===== src/rtl/wport_scheduler.sv =====
// rtl/wport_scheduler.sv - board RAM write-port scheduler: command FIFO with priority over block fill
// Optional feature macro: WPORT_VBLANK_GATE_EN (writes gated by vblank when defined)
module wport_scheduler #(
  parameter int DEPTH = 4,
  parameter int AW    = 10,
  parameter int DW    = 8
) (
  input  logic          clk,
  input  logic          reset,
  input  logic          cmd_we,
  input  logic [AW-1:0] cmd_waddr,
  input  logic [DW-1:0] cmd_wdata,
  input  logic          fill_start,
  input  logic [AW-1:0] fill_addr,
  input  logic [AW-1:0] fill_count,
  input  logic [DW-1:0] fill_data,
  input  logic          vblank,
  output logic          we,
  output logic [AW-1:0] waddr,
  output logic [DW-1:0] wdata,
  output logic          fill_busy,
  output logic          fill_done,
  output logic          cmd_overflow
);

  localparam int PW = (DEPTH > 1) ? $clog2(DEPTH) : 1;
  localparam logic [PW:0] FULL_CNT = (PW+1)'(DEPTH);

  typedef enum logic {IDLE, FILL} state_t;

  logic [AW+DW-1:0] mem [DEPTH];
  logic [PW-1:0]    rd_ptr;
  logic [PW-1:0]    wr_ptr;
  logic [PW:0]      count;

  state_t           state;
  logic [AW-1:0]    f_addr;
  logic [AW:0]      f_left;
  logic [DW-1:0]    f_data;

  logic             gate;
  logic             fifo_empty;
  logic             fifo_full;
  logic             grant_cmd;
  logic             grant_fill;
  logic             fill_last;
  logic             push;
  logic [AW+DW-1:0] head;

`ifdef WPORT_VBLANK_GATE_EN
  assign gate = vblank;
`else
  logic unused_vblank;
  assign unused_vblank = vblank;
  assign gate = 1'b1;
`endif

  assign fifo_empty = (count == '0);
  assign fifo_full  = (count == FULL_CNT);
  assign head       = mem[rd_ptr];
  // Queued command writes always win; the fill only gets otherwise-idle gated cycles.
  assign grant_cmd  = !fifo_empty && gate;
  assign grant_fill = fifo_empty && gate && (state == FILL);
  assign fill_last  = grant_fill && (f_left == (AW+1)'(1));
  // A full FIFO can still accept when its head leaves in the same cycle.
  assign push       = cmd_we && (!fifo_full || grant_cmd);

  // FIFO storage; contents need no reset since occupancy is tracked by count.
  always_ff @(posedge clk) begin
    if (push) begin
      mem[wr_ptr] <= {cmd_waddr, cmd_wdata};
    end
  end

  // FIFO pointers, occupancy and sticky overflow flag.
  always_ff @(posedge clk) begin
    if (reset) begin
      rd_ptr       <= '0;
      wr_ptr       <= '0;
      count        <= '0;
      cmd_overflow <= 1'b0;
    end else begin
      if (push) begin
        wr_ptr <= wr_ptr + 1'b1;
      end
      if (grant_cmd) begin
        rd_ptr <= rd_ptr + 1'b1;
      end
      case ({push, grant_cmd})
        2'b10:   count <= count + 1'b1;
        2'b01:   count <= count - 1'b1;
        default: count <= count;
      endcase
      if (cmd_we && !push) begin
        cmd_overflow <= 1'b1;
      end
    end
  end

  // Fill FSM; busy stays up through the output cycle of the last fill write.
  always_ff @(posedge clk) begin
    if (reset) begin
      state     <= IDLE;
      f_addr    <= '0;
      f_left    <= '0;
      f_data    <= '0;
      fill_busy <= 1'b0;
      fill_done <= 1'b0;
    end else begin
      fill_done <= fill_last;
      case (state)
        IDLE: begin
          fill_busy <= fill_start;
          if (fill_start) begin
            state  <= FILL;
            f_addr <= fill_addr;
            f_data <= fill_data;
            // A zero count encodes a full sweep of the address space.
            f_left <= (fill_count == '0) ? {1'b1, {AW{1'b0}}} : {1'b0, fill_count};
          end
        end
        FILL: begin
          fill_busy <= 1'b1;
          if (grant_fill) begin
            f_addr <= f_addr + 1'b1;
            f_left <= f_left - 1'b1;
            if (fill_last) begin
              state <= IDLE;
            end
          end
        end
        default: begin
          state     <= IDLE;
          fill_busy <= 1'b0;
        end
      endcase
    end
  end

  // Registered RAM write port; address and data hold when nothing is granted.
  always_ff @(posedge clk) begin
    if (reset) begin
      we    <= 1'b0;
      waddr <= '0;
      wdata <= '0;
    end else begin
      we <= grant_cmd || grant_fill;
      if (grant_cmd) begin
        waddr <= head[AW+DW-1:DW];
        wdata <= head[DW-1:0];
      end else if (grant_fill) begin
        waddr <= f_addr;
        wdata <= f_data;
      end
    end
  end

endmodule


===== config.mk =====
export PLATFORM = ihp-sg13g2
export DESIGN_NAME = wport_scheduler
export DESIGN_NICKNAME = d
export VERILOG_FILES = /design/src/rtl/wport_scheduler.sv
export SDC_FILE = /design/constraint.sdc
export NUM_CORES = 1
export LEC_CHECK = 0
export BUFFER_PORTS_ARGS = -buffer_cell sg13g2_buf_2
export CAP_MARGIN = 10
export CORE_UTILIZATION = 33
export DETAILED_ROUTE_END_ITERATION = 10
export GPL_ROUTABILITY_DRIVEN = 1
export PLACE_DENSITY_LB_ADDON = 0.08
export SLEW_MARGIN = 20
export SYNTH_ARGS = -nofsm -noshare
export SYNTH_HDL_FRONTEND = slang
export SYNTH_SLANG_ARGS = --single-unit

===== constraint.sdc =====
create_clock -name clk -period 1.4 [get_ports clk]
set_input_delay 0.07 -clock clk [delete_from_list [all_inputs] [get_ports clk]]
set_output_delay 0.07 -clock clk [all_outputs]
set_load 0.02 [all_outputs]

After elaboration in Yosys (flattened, before gate mapping)
Memories as Yosys holds them, arrays and structs flattened. A register that Yosys moved wholly into a read port is not among the register bits.
Index checks and enable logic that the tools add are counted.
{ "op_classes": {"n_addsub": 6, "n_eq_ne": 7, "n_mux": 21, "n_bitwise": 1, "n_reduce_logical": 14} }
{ "ops": {"columns": ["operator", "count"], "rows": [
  ["$mux W10", 4],
  ["$mux W11", 3],
  ["$pmux W11 S2", 1],
  ["$pmux W10 S2", 1],
  ["$mux W8", 2],
  ["$eq A11 B1 Y1 const B", 1],
  ["$sub A11 B1 Y11 const B", 1],
  ["$add A10 B1 Y10 const B", 1],
  ["$logic_not A10 Y1", 1],
  ["$pmux W3 S2", 1],
  ["$mux W1", 5],
  ["$add A2 B1 Y2 const B", 2],
  ["$logic_and A1 B1 Y1", 4],
  ["$mux W2", 2],
  ["$ne A2 B1 Y1 const B", 2],
  ["$pmux W1 S2", 2],
  ["$reduce_and A2 Y1", 2],
  ["$add A3 B1 Y3 const B", 1],
  ["$eq A3 B3 Y1 const B", 1],
  ["$logic_not A1 Y1", 3],
  ["$logic_not A3 Y1", 1],
  ["$sub A3 B1 Y3 const B", 1],
  ["$eq A2 B1 Y1 const B", 1],
  ["$eq A2 B2 Y1 const B", 1],
  ["other kinds (4)", 5]
]} }
{ "word_totals": {"reg_bits": 59, "ram_bits": 72, "out_inout_bits": 22, "word_cells": 63, "mem_count": 1} }
{ "memory_table": {"columns": ["memory", "words", "width", "rd", "rd_clocked_by_memory_dff", "wr", "line_no", "text"], "rows": [
  ["mem", 4, 18, 1, 1, 1, "31", "logic [AW+DW-1:0] mem [DEPTH];"]
]} }

Longest topological paths before layout
Gate-level depths: netlist of run 1.
{ "depth": {"word_depth": 6, "ltp_mapped": 7, "ltp_nobuf": 5} }

Worst setup path before layout of run 1
OpenSTA, ideal clock, no wires.
{ "synth_timing": {"path_kind": "reg-to-reg", "start": "reg count[0]", "end": "reg f_left[3]", "arrival_ns": 0.871, "required_time_ns": 1.274, "setup_slack_ns": 0.403, "stages_incl_launch_ff": 7, "path_buffers": 1, "cell_sequence": "dfrbpq_1 nor3_1 buf_2 nand2_2 nor3_1 mux2_1 a21oi_1"} }
{ "synth_via": {"elab_chain_cells": 4} }
{ "synth_rtl": {"columns": ["element", "line_no", "text"], "rows": [
  ["start, declared", "34", "logic [PW:0] count;"],
  ["start signal, assigned", "90", "2'b10: count <= count + 1'b1;"],
  ["start signal, assigned", "91", "2'b01: count <= count - 1'b1;"],
  ["start signal, assigned", "92", "default: count <= count;"],
  ["$logic_not A3 Y1", "58", "assign fifo_empty = (count == '0);"],
  ["$logic_and A1 B1 Y1", "63", "assign grant_fill = fifo_empty && gate && (state == FILL);"],
  ["$ne A2 B1 Y1 (no source line)", null, null],
  ["$reduce_and A2 Y1 (no source line)", null, null],
  ["end signal, assigned", "119", "f_left <= (fill_count == '0) ? {1'b1, {AW{1'b0}}} : {1'b0, fill_count};"],
  ["end signal, assigned", "126", "f_left <= f_left - 1'b1;"],
  ["end, declared", "38", "logic [AW:0] f_left;"]
]} }
No other way between the ends.
A chain may end at the register's enable or synchronous reset.

Final worst setup path of run 1
{ "layout_timing": {"start": "reg count[0]", "end": "reg rd_ptr[1]"} }
{ "layout_via": {"elab_chain_cells": 1} }
{ "layout_rtl": {"columns": ["element", "line_no", "text"], "rows": [
  ["$logic_not A3 Y1", "58", null],
  ["end signal, assigned", "87", "rd_ptr <= rd_ptr + 1'b1;"],
  ["end, declared", "32", "logic [PW-1:0] rd_ptr;"]
]} }
No other way between the ends.

==> impl_metrics.env, run 1 <==
export IMPL_drv_fanout=1
export IMPL_final_instance_count_excl_fill=844
export IMPL_cts_setup_buffers=0
export IMPL_num_rows=48
export IMPL_clk_latency_ns=0.37
export IMPL_fin_crit_ns=1.23
export IMPL_ant_nets=0
export IMPL_grt_use_metal2_pct=14.7
export IMPL_finalWirelength_um=22200
export IMPL_seq_area_mm2=0.00647
export IMPL_synth_seq_area_share_pct=57.1
export IMPL_finalSetupViolations=0
export IMPL_grt_max_degree=17
export IMPL_hold_depth=4
export IMPL_max_freq_mhz=814
export IMPL_drv_cap=0
export IMPL_cts_sinks=132
export IMPL_cp_arrival_ns=1.46
export IMPL_grt_busiest_layer="Metal2"
export IMPL_internal_power_mw=10.4
export IMPL_dp_cells=743
export IMPL_rsz0062_at_grt="false"
export IMPL_grt_remaining_overflow=0
export IMPL_grt_pass1_wl_um=34500
export IMPL_cts_tree="built"
export IMPL_start_kind="register"
export IMPL_failed_checks="fanout limit"
export IMPL_nWellTaps=0
export IMPL_peakVddDrop_mv=12.0
export IMPL_p_leak_nw=1240
export IMPL_hold_violations=0
export IMPL_metal4_usage_pct=0
export IMPL_power_share_clock_pct=37.9
export IMPL_worst_slew_pin_slew_ns=0.324
export IMPL_firstDrtPassIters=4
export IMPL_cp_max_fo=8
export IMPL_hold_worst_slack_ns=0.0209
export IMPL_syn_area_mm2=0.0113
export IMPL_fp_dieArea_mm2=0.0485
export IMPL_min_period_over_period_pct=87.7
export IMPL_power_total_mw=12.7
export IMPL_outcome="finished with violations"
export IMPL_swShare_pct=17.9
export IMPL_synth_ff_type="dfrbpq_1"
export IMPL_multi_input_area_mm2=0.00447
export IMPL_core_area_mm2=0.0335
export IMPL_final_design_area_no_fill_mm2=0.0153
export IMPL_pin_count=73
export IMPL_dieWidth_um=220
export IMPL_p_comb_share_pct=11.0
export IMPL_ys_ff_latch=132
export IMPL_metal3_usage_pct=10.7
export IMPL_cts_clk_slew_worst_paths_ns=0.02
export IMPL_syn_avg_cell_area_um2=21.7
export IMPL_r2r_cells=6
export IMPL_antenna_cells=0
export IMPL_num_vias=4588
export IMPL_tns_ns=0
export IMPL_dp_hpwl_um=16400
export IMPL_viasPerCell=5.44
export IMPL_p_sw_mw=2.26
export IMPL_ys_warnings_count=1
export IMPL_clk_path_buf_depth=3
export IMPL_power_density_mw_per_mm2=827
export IMPL_maxSlewViolCount=0
export IMPL_grt_usage_pct=6.27
export IMPL_htreeDepth=5
export IMPL_pwr_share_seq_pct=51.1
export IMPL_drive_gt1_share_pct=15.8
export IMPL_grt_pass1_vias=5059
export IMPL_routedWlPerCell_um=26.3
export IMPL_numCtsBuffers=49
export IMPL_placed_area_mm2=0.0130
export IMPL_die_h_um=220
export IMPL_drc=0
export IMPL_first_iter_violations=209
export IMPL_cp_required_ns=1.64
export IMPL_slew_headroom_pct=87.1
export IMPL_antenna_found_initial=0
export IMPL_gp_congestion=0.467
export IMPL_start_util_pct=33.8
export IMPL_critPathKind="reg -> reg"
export IMPL_port_buffers=70
export IMPL_hp_class="in -> reg"
export IMPL_fin_nets=893
export IMPL_cp_end_kind="register"
export IMPL_cts_root_buffer="buf_8"
export IMPL_synth_distinct_cells=35
export IMPL_synthCells=523
export IMPL_fill_cells=1968
export IMPL_area_growth_synth_to_final_pct=35.2
export IMPL_clock_skew_ns=0.0132
==> area by class of cell <==
type | instances | share of cell area (%)
inverter | 8 | 0.296
multi-input combinational | 345 | 29.2
clock buffer | 49 | 9.83
timing repair buffer | 173 | 12.0
tie | 133 | 6.31
sequential | 132 | 42.2
clock inverter | 4 | 0.142
==> cells in the mapped netlist (2+ instances only) <==
cell type	instances	area, um2
mux4_1	18	686
nand4_1	2	21.8
buf_4	5	72.6
and2_1	3	27.2
nor3_1	35	318
a21oi_1	26	236
nand2_1	34	247
o21ai_1	8	72.6
nand2b_1	6	54.4
nor2_2	2	21.8
nor2b_1	2	18.1
xor2_1	2	29.0
or2_1	2	18.1
nand3b_1	4	50.8
or4_1	2	29.0
a221oi_1	3	43.5
inv_1	7	38.1
nand3_1	15	136
buf_2	16	145
a22oi_1	7	75.9
buf_1	15	109
mux2_1	93	1690
xnor2_1	3	43.5
nor2_1	60	435
and3_1	2	25.4
nor4_1	11	120
dfrbpq_1	132	6470
==> routing by layer <==
| layer | routed length, um | vias up |
|---|---|---|
| Metal4 | 200 | 2 |
| Metal5 | 14 | - |
| Metal3 | 10500 | 36 |
| Metal1 | - | 2507 |
| Metal2 | 11500 | 2043 |
==> cells by family (layout without fill, tap and decap cells) <==
logic type	Yosys count	in the layout	share of synthesized area [%]
and+or+nand+nor	184	184	14.0
DFF	132	132	57.1
xor gates and xnor gates	5	5	0.641
buffers and inverters	44	234	3.28
AOI/OAI and AO/OA	45	45	3.89
muxes	111	111	21.0
other	2	133	0.128
==> power groups by stage <==
stage	Clock, mW	Sequential (mW)	Combinational (mW)
3_3_place_gp	0	6.50	1.31
4_1_cts	4.87	6.49	1.41
6_report	4.79	6.47	1.39
2_1_floorplan	0	6.44	0.973
5_1_grt	5.07	6.54	1.53
3_5_place_dp	0	6.53	1.32
==> stage by stage <==
stage          setup slack (ns)  util [%]
2_1_floorplan             0.403         -
3_3_place_gp              0.174      38.8
3_5_place_dp              0.158      38.8
4_1_cts                   0.143      45.6
5_1_grt                  0.0249      45.6
6_report                  0.172      45.6
==> worst paths after layout <==
| check | slack (ns) | end | from |
|---|---|---|---|
| min | 0.02 | f_addr[2]$_SDFFE_PP0P_ | fill_addr[2] |
| min reg2reg | 0.30 | f_data[5]$_SDFFE_PP0P_ | f_data[5]$_SDFFE_PP0P_ |
| max | 0.17 | rd_ptr[1]$_SDFFE_PP0N_ | count[0]$_SDFFE_PP0P_ |
| max reg2reg | 0.17 | rd_ptr[1]$_SDFFE_PP0N_ | count[0]$_SDFFE_PP0P_ |
==> worst max-delay path, cell delays in order, from the launching register on <==
cell	delay [ns]
dfrbpq_1	0.22
or3_1	0.24
buf_1	0.21
buf_1	0.18
nand2_1	0.09
xor2_1	0.10
nor2_1	0.07
==> flip-flops by register name, summed over array words and instances, names as in the netlist, 2 cells and up, named ones only <==
name	count
mem	72
f_left	11
f_addr	10
waddr	10
f_data	8
wdata	8
count	3
rd_ptr	2
wr_ptr	2
==> placed cells by master (no fill, tap or decap), types with 2 or more instances in the layout <==
master	count
mux2_1	93
a21oi_1	26
buf_1	47
xor2_1	2
xnor2_1	3
nand3b_1	4
dlygate4sd3_1	48
buf_2	78
nand3_1	15
nor2_2	2
nor4_1	11
and3_1	2
a221oi_1	3
buf_8	33
dfrbpq_1	132
inv_1	11
buf_16	16
or2_1	2
a22oi_1	7
nor2_1	60
nor3_1	35
nor2b_1	2
nand2_1	34
nand2b_1	6
nand4_1	2
o21ai_1	8
mux4_1	18
and2_1	3
or4_1	2
tiehi	132
==> repair_timing <==
item	CTS	global route
hold endpoints to repair	102	0
gates resized for setup	0	0
hold buffers	48	0
No activity file was read; power rests on OpenSTA's default activity.
==> inputs of run 2 (changes only) <==
ABC_AREA = 1   (was not set)
TNS_END_PERCENT = 50   (was not set)
==> impl_metrics.env, run 2 <==
export IMPL_outcome="finished with violations"
export IMPL_failed_checks="fanout limit"
export IMPL_syn_area_mm2=0.0115
export IMPL_largest_reg_flops=72
export IMPL_worst_slew_pin_slew_ns=0.238
export IMPL_cts_sinks=132
export IMPL_p_comb_share_pct=9.7
export IMPL_fill_cells=2107
export IMPL_port_buffers=70
export IMPL_power_share_clock_pct=39.1
export IMPL_clk_path_buf_depth=3
export IMPL_nWellTaps=0
export IMPL_r2r_cells=6
export IMPL_num_rows=49
export IMPL_drive_gt1_share_pct=13.8
export IMPL_grt_usage_pct=6.46
export IMPL_reg2reg_slack_ns=0.17
export IMPL_grt_use_metal2_pct=15.2
export IMPL_min_period_over_period_pct=87.8
export IMPL_clk_latency_ns=0.38
export IMPL_start_util_pct=33.3
export IMPL_max_flop_register="mem"
export IMPL_yosys_top_cells_area="dfrbpq_1 (56%), o21ai_1 (8.8%), a21oi_1 (6.6%)"
export IMPL_hp_class="in -> reg"
export IMPL_synthCells=727
export IMPL_fin_crit_ns=1.23
export IMPL_num_vias=5558
export IMPL_maxSlewViolCount=0
export IMPL_synth_most_common_cell="dfrbpq_1"
export IMPL_cp_end_kind="register"
export IMPL_critPathKind="reg -> reg"
export IMPL_start_kind="register"
export IMPL_finalWirelength_um=23300
export IMPL_final_design_area_no_fill_mm2=0.0157
export IMPL_cts_setup_buffers=0
export IMPL_drv_fanout=1
export IMPL_die_h_um=222
export IMPL_cp_max_fo=7
export IMPL_pwr_share_seq_pct=51.1
export IMPL_synth_common_cells="dfrbpq_1 (132), o21ai_1 (111), nand2_1 (95)"
export IMPL_yosys_area_top_type_share_pct=56.3
export IMPL_metal3_usage_pct=11.0
export IMPL_grt_pass1_wl_um=36900
export IMPL_gp_congestion=0.464
export IMPL_p_leak_nw=1270
export IMPL_grt_pass1_vias=5938
export IMPL_antenna_found_initial=0
export IMPL_drc=0
export IMPL_cts_tree="built"
export IMPL_cp_required_ns=1.62
export IMPL_grt_max_degree=17
export IMPL_synth_ff_type="dfrbpq_1"
export IMPL_antenna_cells=0
export IMPL_synth_top_area_cell="dfrbpq_1"
export IMPL_rsz0062_at_grt="false"
export IMPL_cts_root_buffer="buf_8"
export IMPL_numCtsBuffers=49
export IMPL_hold_worst_slack_ns=0.241
export IMPL_firstDrtPassIters=4
export IMPL_cp_arrival_ns=1.45
export IMPL_metal2_length_um=12300
export IMPL_fin_nets=1109
export IMPL_core_area_mm2=0.0345
export IMPL_p_sw_mw=2.23
export IMPL_pin_count=73
export IMPL_synth_seq_area_share_pct=56.3
export IMPL_wl_metal3_um=10800
export IMPL_routedWlPerCell_um=22.0
export IMPL_grt_busiest_layer="Metal2"
export IMPL_metal4_length_um=174
export IMPL_fp_dieArea_mm2=0.0491
export IMPL_largestRegisters="mem: 72 flops, f_left: 11 flops"
export IMPL_max_freq_mhz=814
export IMPL_power_total_mw=12.1
export IMPL_final_cell_mix="dfrbpq_1 (132), tiehi (132), o21ai_1 (111)"
export IMPL_drv_cap=0
export IMPL_metal4_usage_pct=0
export IMPL_swShare_pct=18.4
export IMPL_ys_warnings_count=1
export IMPL_htreeDepth=5
export IMPL_ys_ff_latch=132
export IMPL_dp_hpwl_um=17500
export IMPL_cts_clk_slew_worst_paths_ns=0.02
export IMPL_internal_power_mw=9.90
export IMPL_power_density_mw_per_mm2=774
export IMPL_clock_skew_ns=0.0187
export IMPL_syn_avg_cell_area_um2=15.8
export IMPL_hold_violations=0
export IMPL_first_iter_violations=180
export IMPL_finalSetupViolations=0
export IMPL_r2r_start="count[0]$_SDFFE_PP0P_"
export IMPL_peakVddDrop_mv=12.3
export IMPL_placed_area_mm2=0.0133
export IMPL_ant_nets=0
export IMPL_dieWidth_um=222
export IMPL_grt_remaining_overflow=0
export IMPL_synth_distinct_cells=28
export IMPL_viasPerCell=5.24
export IMPL_slew_headroom_pct=90.5
export IMPL_area_growth_synth_to_final_pct=36.3
export IMPL_cp_startpoint="count[0]$_SDFFE_PP0P_"
export IMPL_tns_ns=0
## run 2: cell types whose count changed in the layout (fill, tap and decap cells not counted), sizes merged, moves of 23 or more
cell	change
a21oi	+59
inv	+64
mux2	-93
nand2	+63
nand2b	+40
nor2	-23
o21ai	+103
## run 2: how the worst min path moves through the flow
stage	start	endpoint	slack [ns]	cells after the start
6_report	fill_data[1]	f_data[1]$_SDFFE_PP0P_	0.24	4
5_1_grt	fill_data[7]	f_data[7]$_SDFFE_PP0P_	0.19	4
4_1_cts	fill_addr[9]	f_addr[9]$_SDFFE_PP0P_	0.02	5
3_5_place_dp	fill_data[1]	f_data[1]$_SDFFE_PP0P_	0.24	3
3_3_place_gp	fill_data[7]	f_data[7]$_SDFFE_PP0P_	0.24	3
2_1_floorplan	cmd_we	count[0]$_SDFFE_PP0P_	0.17	2
## run 2: power by group through the flow
stage | Sequential [mW] | Combinational, mW | Clock (mW)
3_5_place_dp | 6.24 | 1.09 | 0
4_1_cts | 6.21 | 1.18 | 4.83
2_1_floorplan | 6.19 | 0.758 | 0
6_report | 6.20 | 1.18 | 4.75
3_3_place_gp | 6.23 | 1.08 | 0
5_1_grt | 6.26 | 1.34 | 5.03
## run 2: logic make-up (layout without fill, tap and decap cells)
group / after synthesis / count (layout) / share of synthesized area [%]
compound gates: 238 / 238 / 19.9
other cells: 2 / 133 / 0.126
flops: 132 / 132 / 56.3
simple gates: 235 / 235 / 16.8
xor+xnor: 2 / 2 / 0.253
buf+inv: 118 / 320 / 6.71
## run 2: what timing repair did
action / in CTS / in global routing
endpoints found under the setup margin: 0 / 3
hold buffers: 48 / 1
gates resized for setup: 0 / 2
hold endpoints to repair: 104 / 1
## run 2: worst max-delay path, cell delays in order (launching register included)
cell	delay, ns
dfrbpq_1	0.19
nor3_2	0.18
buf_1	0.23
buf_1	0.20
nor2b_1	0.10
and2_1	0.09
nor3_1	0.09
## run 2: area by class of cell
class | count | area [um2] | share of cell area [%]
flip-flops and latches | 132 | 6470 | 41.3
multi-input cells | 475 | 4250 | 27.1
repair buffers | 195 | 2050 | 13.1
clock buffers | 49 | 1500 | 9.60
tie cells | 133 | 965 | 6.16
inverters | 72 | 403 | 2.57
clock inverters | 4 | 21.8 | 0.139
## run 2: stage by stage
step | cells | utilization (%) | setup WS (ns)
2_1_floorplan | 858 | - | 0.376
3_3_place_gp | 958 | 38.6 | 0.164
3_5_place_dp | 958 | 38.6 | 0.134
4_1_cts | 1059 | 45.3 | 0.122
5_1_grt | 1060 | 45.4 | 0.0403
6_report | 1060 | 45.4 | 0.171
## run 2: per-layer routing
metal,share of wire [%],vias up
Metal5,0,-
Metal4,0.75,0
Metal3,47,37
Metal2,53,2460
Metal1,-,3061
==> inputs of run 3 (changes only) <==
RECOVER_POWER = 25   (was not set)
==> impl_metrics.env, run 3 (same netlist as run 2, synthesis figures left out) <==
export IMPL_outcome="finished with violations"
export IMPL_failed_checks="fanout limit"
export IMPL_drv_cap=0
export IMPL_worst_slew_pin_slew_ns=0.235
export IMPL_maxSlewViolCount=0
export IMPL_nWellTaps=0
export IMPL_dieWidth_um=222
export IMPL_cp_required_ns=1.62
export IMPL_largest_reg_flops=72
export IMPL_num_vias=5570
export IMPL_htreeDepth=5
export IMPL_dp_hpwl_um=17500
export IMPL_port_buffers=70
export IMPL_grt_pass1_wl_um=36900
export IMPL_gp_congestion=0.464
export IMPL_max_flop_register="mem"
export IMPL_cp_common_cell="buf_1"
export IMPL_slowest_stage="buf_1"
export IMPL_metal4_length_um=148
export IMPL_peakVddDrop_mv=12.3
export IMPL_fin_nets=1109
export IMPL_drc=0
export IMPL_wl_metal3_um=10800
export IMPL_fill_cells=2122
export IMPL_cts_tree="built"
export IMPL_finalSetupViolations=0
export IMPL_clk_path_buf_depth=3
export IMPL_tns_ns=0
export IMPL_cts_sinks=132
export IMPL_routedWlPerCell_um=21.9
export IMPL_die_h_um=222
export IMPL_cp_arrival_ns=1.46
export IMPL_min_period_over_period_pct=88.2
export IMPL_metal2_length_um=12300
export IMPL_area_growth_synth_to_final_pct=35.9
export IMPL_start_kind="register"
export IMPL_slew_headroom_pct=90.6
export IMPL_finalWirelength_um=23200
export IMPL_final_cell_mix="dfrbpq_1 (132), tiehi (132), o21ai_1 (111)"
export IMPL_cts_setup_buffers=0
export IMPL_rsz0062_at_grt="false"
export IMPL_pin_count=73
export IMPL_hold_worst_slack_ns=0.239
export IMPL_crit_chain="nor3_2, buf_1, buf_1, nor2b_1, and2_1, nor3_1"
export IMPL_firstDrtPassIters=4
export IMPL_power_density_mw_per_mm2=776
export IMPL_drv_fanout=1
export IMPL_cts_root_buffer="buf_8"
export IMPL_numCtsBuffers=49
export IMPL_ant_nets=0
export IMPL_drive_gt1_share_pct=11.5
export IMPL_clk_latency_ns=0.38
export IMPL_grt_remaining_overflow=0
export IMPL_grt_max_degree=17
export IMPL_antenna_found_initial=0
export IMPL_grt_pass1_vias=5938
export IMPL_start_util_pct=33.3
export IMPL_p_leak_nw=1270
export IMPL_viasPerCell=5.25
export IMPL_core_area_mm2=0.0345
export IMPL_cp_max_fo=7
export IMPL_fp_dieArea_mm2=0.0491
export IMPL_first_iter_violations=161
export IMPL_critPathMaxStageDelay_ns=0.24
export IMPL_largestRegisters="mem: 72 flops, f_left: 11 flops"
export IMPL_hp_class="in -> reg"
export IMPL_cts_clk_slew_worst_paths_ns=0.02
export IMPL_hold_violations=0
export IMPL_cp_end_kind="register"
export IMPL_num_rows=49
export IMPL_critPathKind="reg -> reg"
export IMPL_clock_skew_ns=0.0186
export IMPL_grt_usage_pct=6.46
export IMPL_antenna_cells=0
export IMPL_fin_crit_ns=1.23
export IMPL_max_freq_mhz=810
==> run 3: cell types whose count changed in the layout (fill, tap and decap cells not counted) <==
cell | previous run | this run
buf_1 | 61 | 85
buf_2 | 81 | 57
==> run 3: layout make-up <==
type	count	area [um2]	share of cell area [%]
sequential	132	6470	41.4
clock inverter	4	21.8	0.139
multi-input combinational	475	4250	27.2
tie	133	965	6.18
clock buffer	49	1500	9.63
timing repair buffer	195	2010	12.9
inverter	72	403	2.58
==> run 3: path summary, 6_finish.rpt <==
kind	start	endpoint	slack, ns	cells past startpoint
worst max register to register	count[0]$_SDFFE_PP0P_	register	0.17	6
worst min register to register	mem[1][9]$_DFFE_PP_	mem[1][9]$_DFFE_PP_	0.28	2
worst min-delay path	fill_data[1]	f_data[1]$_SDFFE_PP0P_	0.24	4
worst max-delay path	count[0]$_SDFFE_PP0P_	register	0.17	6
==> run 3: metrics by stage <==
stage	instance area [um2]	utilization (%)	setup slack, ns	power [mW]	instances
2_1_floorplan	12400	-	0.376	6.95	858
3_3_place_gp	13300	38.6	0.164	7.31	958
3_5_place_dp	13300	38.6	0.134	7.34	958
4_1_cts	15600	45.3	0.122	12.2	1059
5_1_grt	15600	45.3	0.0403	12.6	1060
6_report	15600	45.3	0.165	12.1	1060
==> run 3: per-layer routing <==
layer   GRT usage, %  vias up  share of wire (%)
Metal5             0        -                  0
Metal4             0        0               0.64
Metal3          11.0       39                 46
Metal2          15.2     2468                 53
Metal1             -     3063                  -
==> run 3: worst max-delay path: cells and delay by family, from the launching register on <==
kind | cells | cell delay [ns]
DFF | 1 | 0.19
buffers and inverters | 2 | 0.44
and+or+nand+nor | 4 | 0.46
==> run 3: power by group <==
group / switching [mW] / internal, mW / total, mW
logic: 0.641 / 0.528 / 1.17
registers: 0.230 / 5.97 / 6.20
clock network: 1.36 / 3.39 / 4.75
total: 2.23 / 9.89 / 12.1
==> run 3: timing repair <==
item                       in CTS  in global routing
gates resized for setup         0                  2
hold buffers                   48                  1
hold endpoints to repair      104                  1
setup endpoints to repair       0                  3
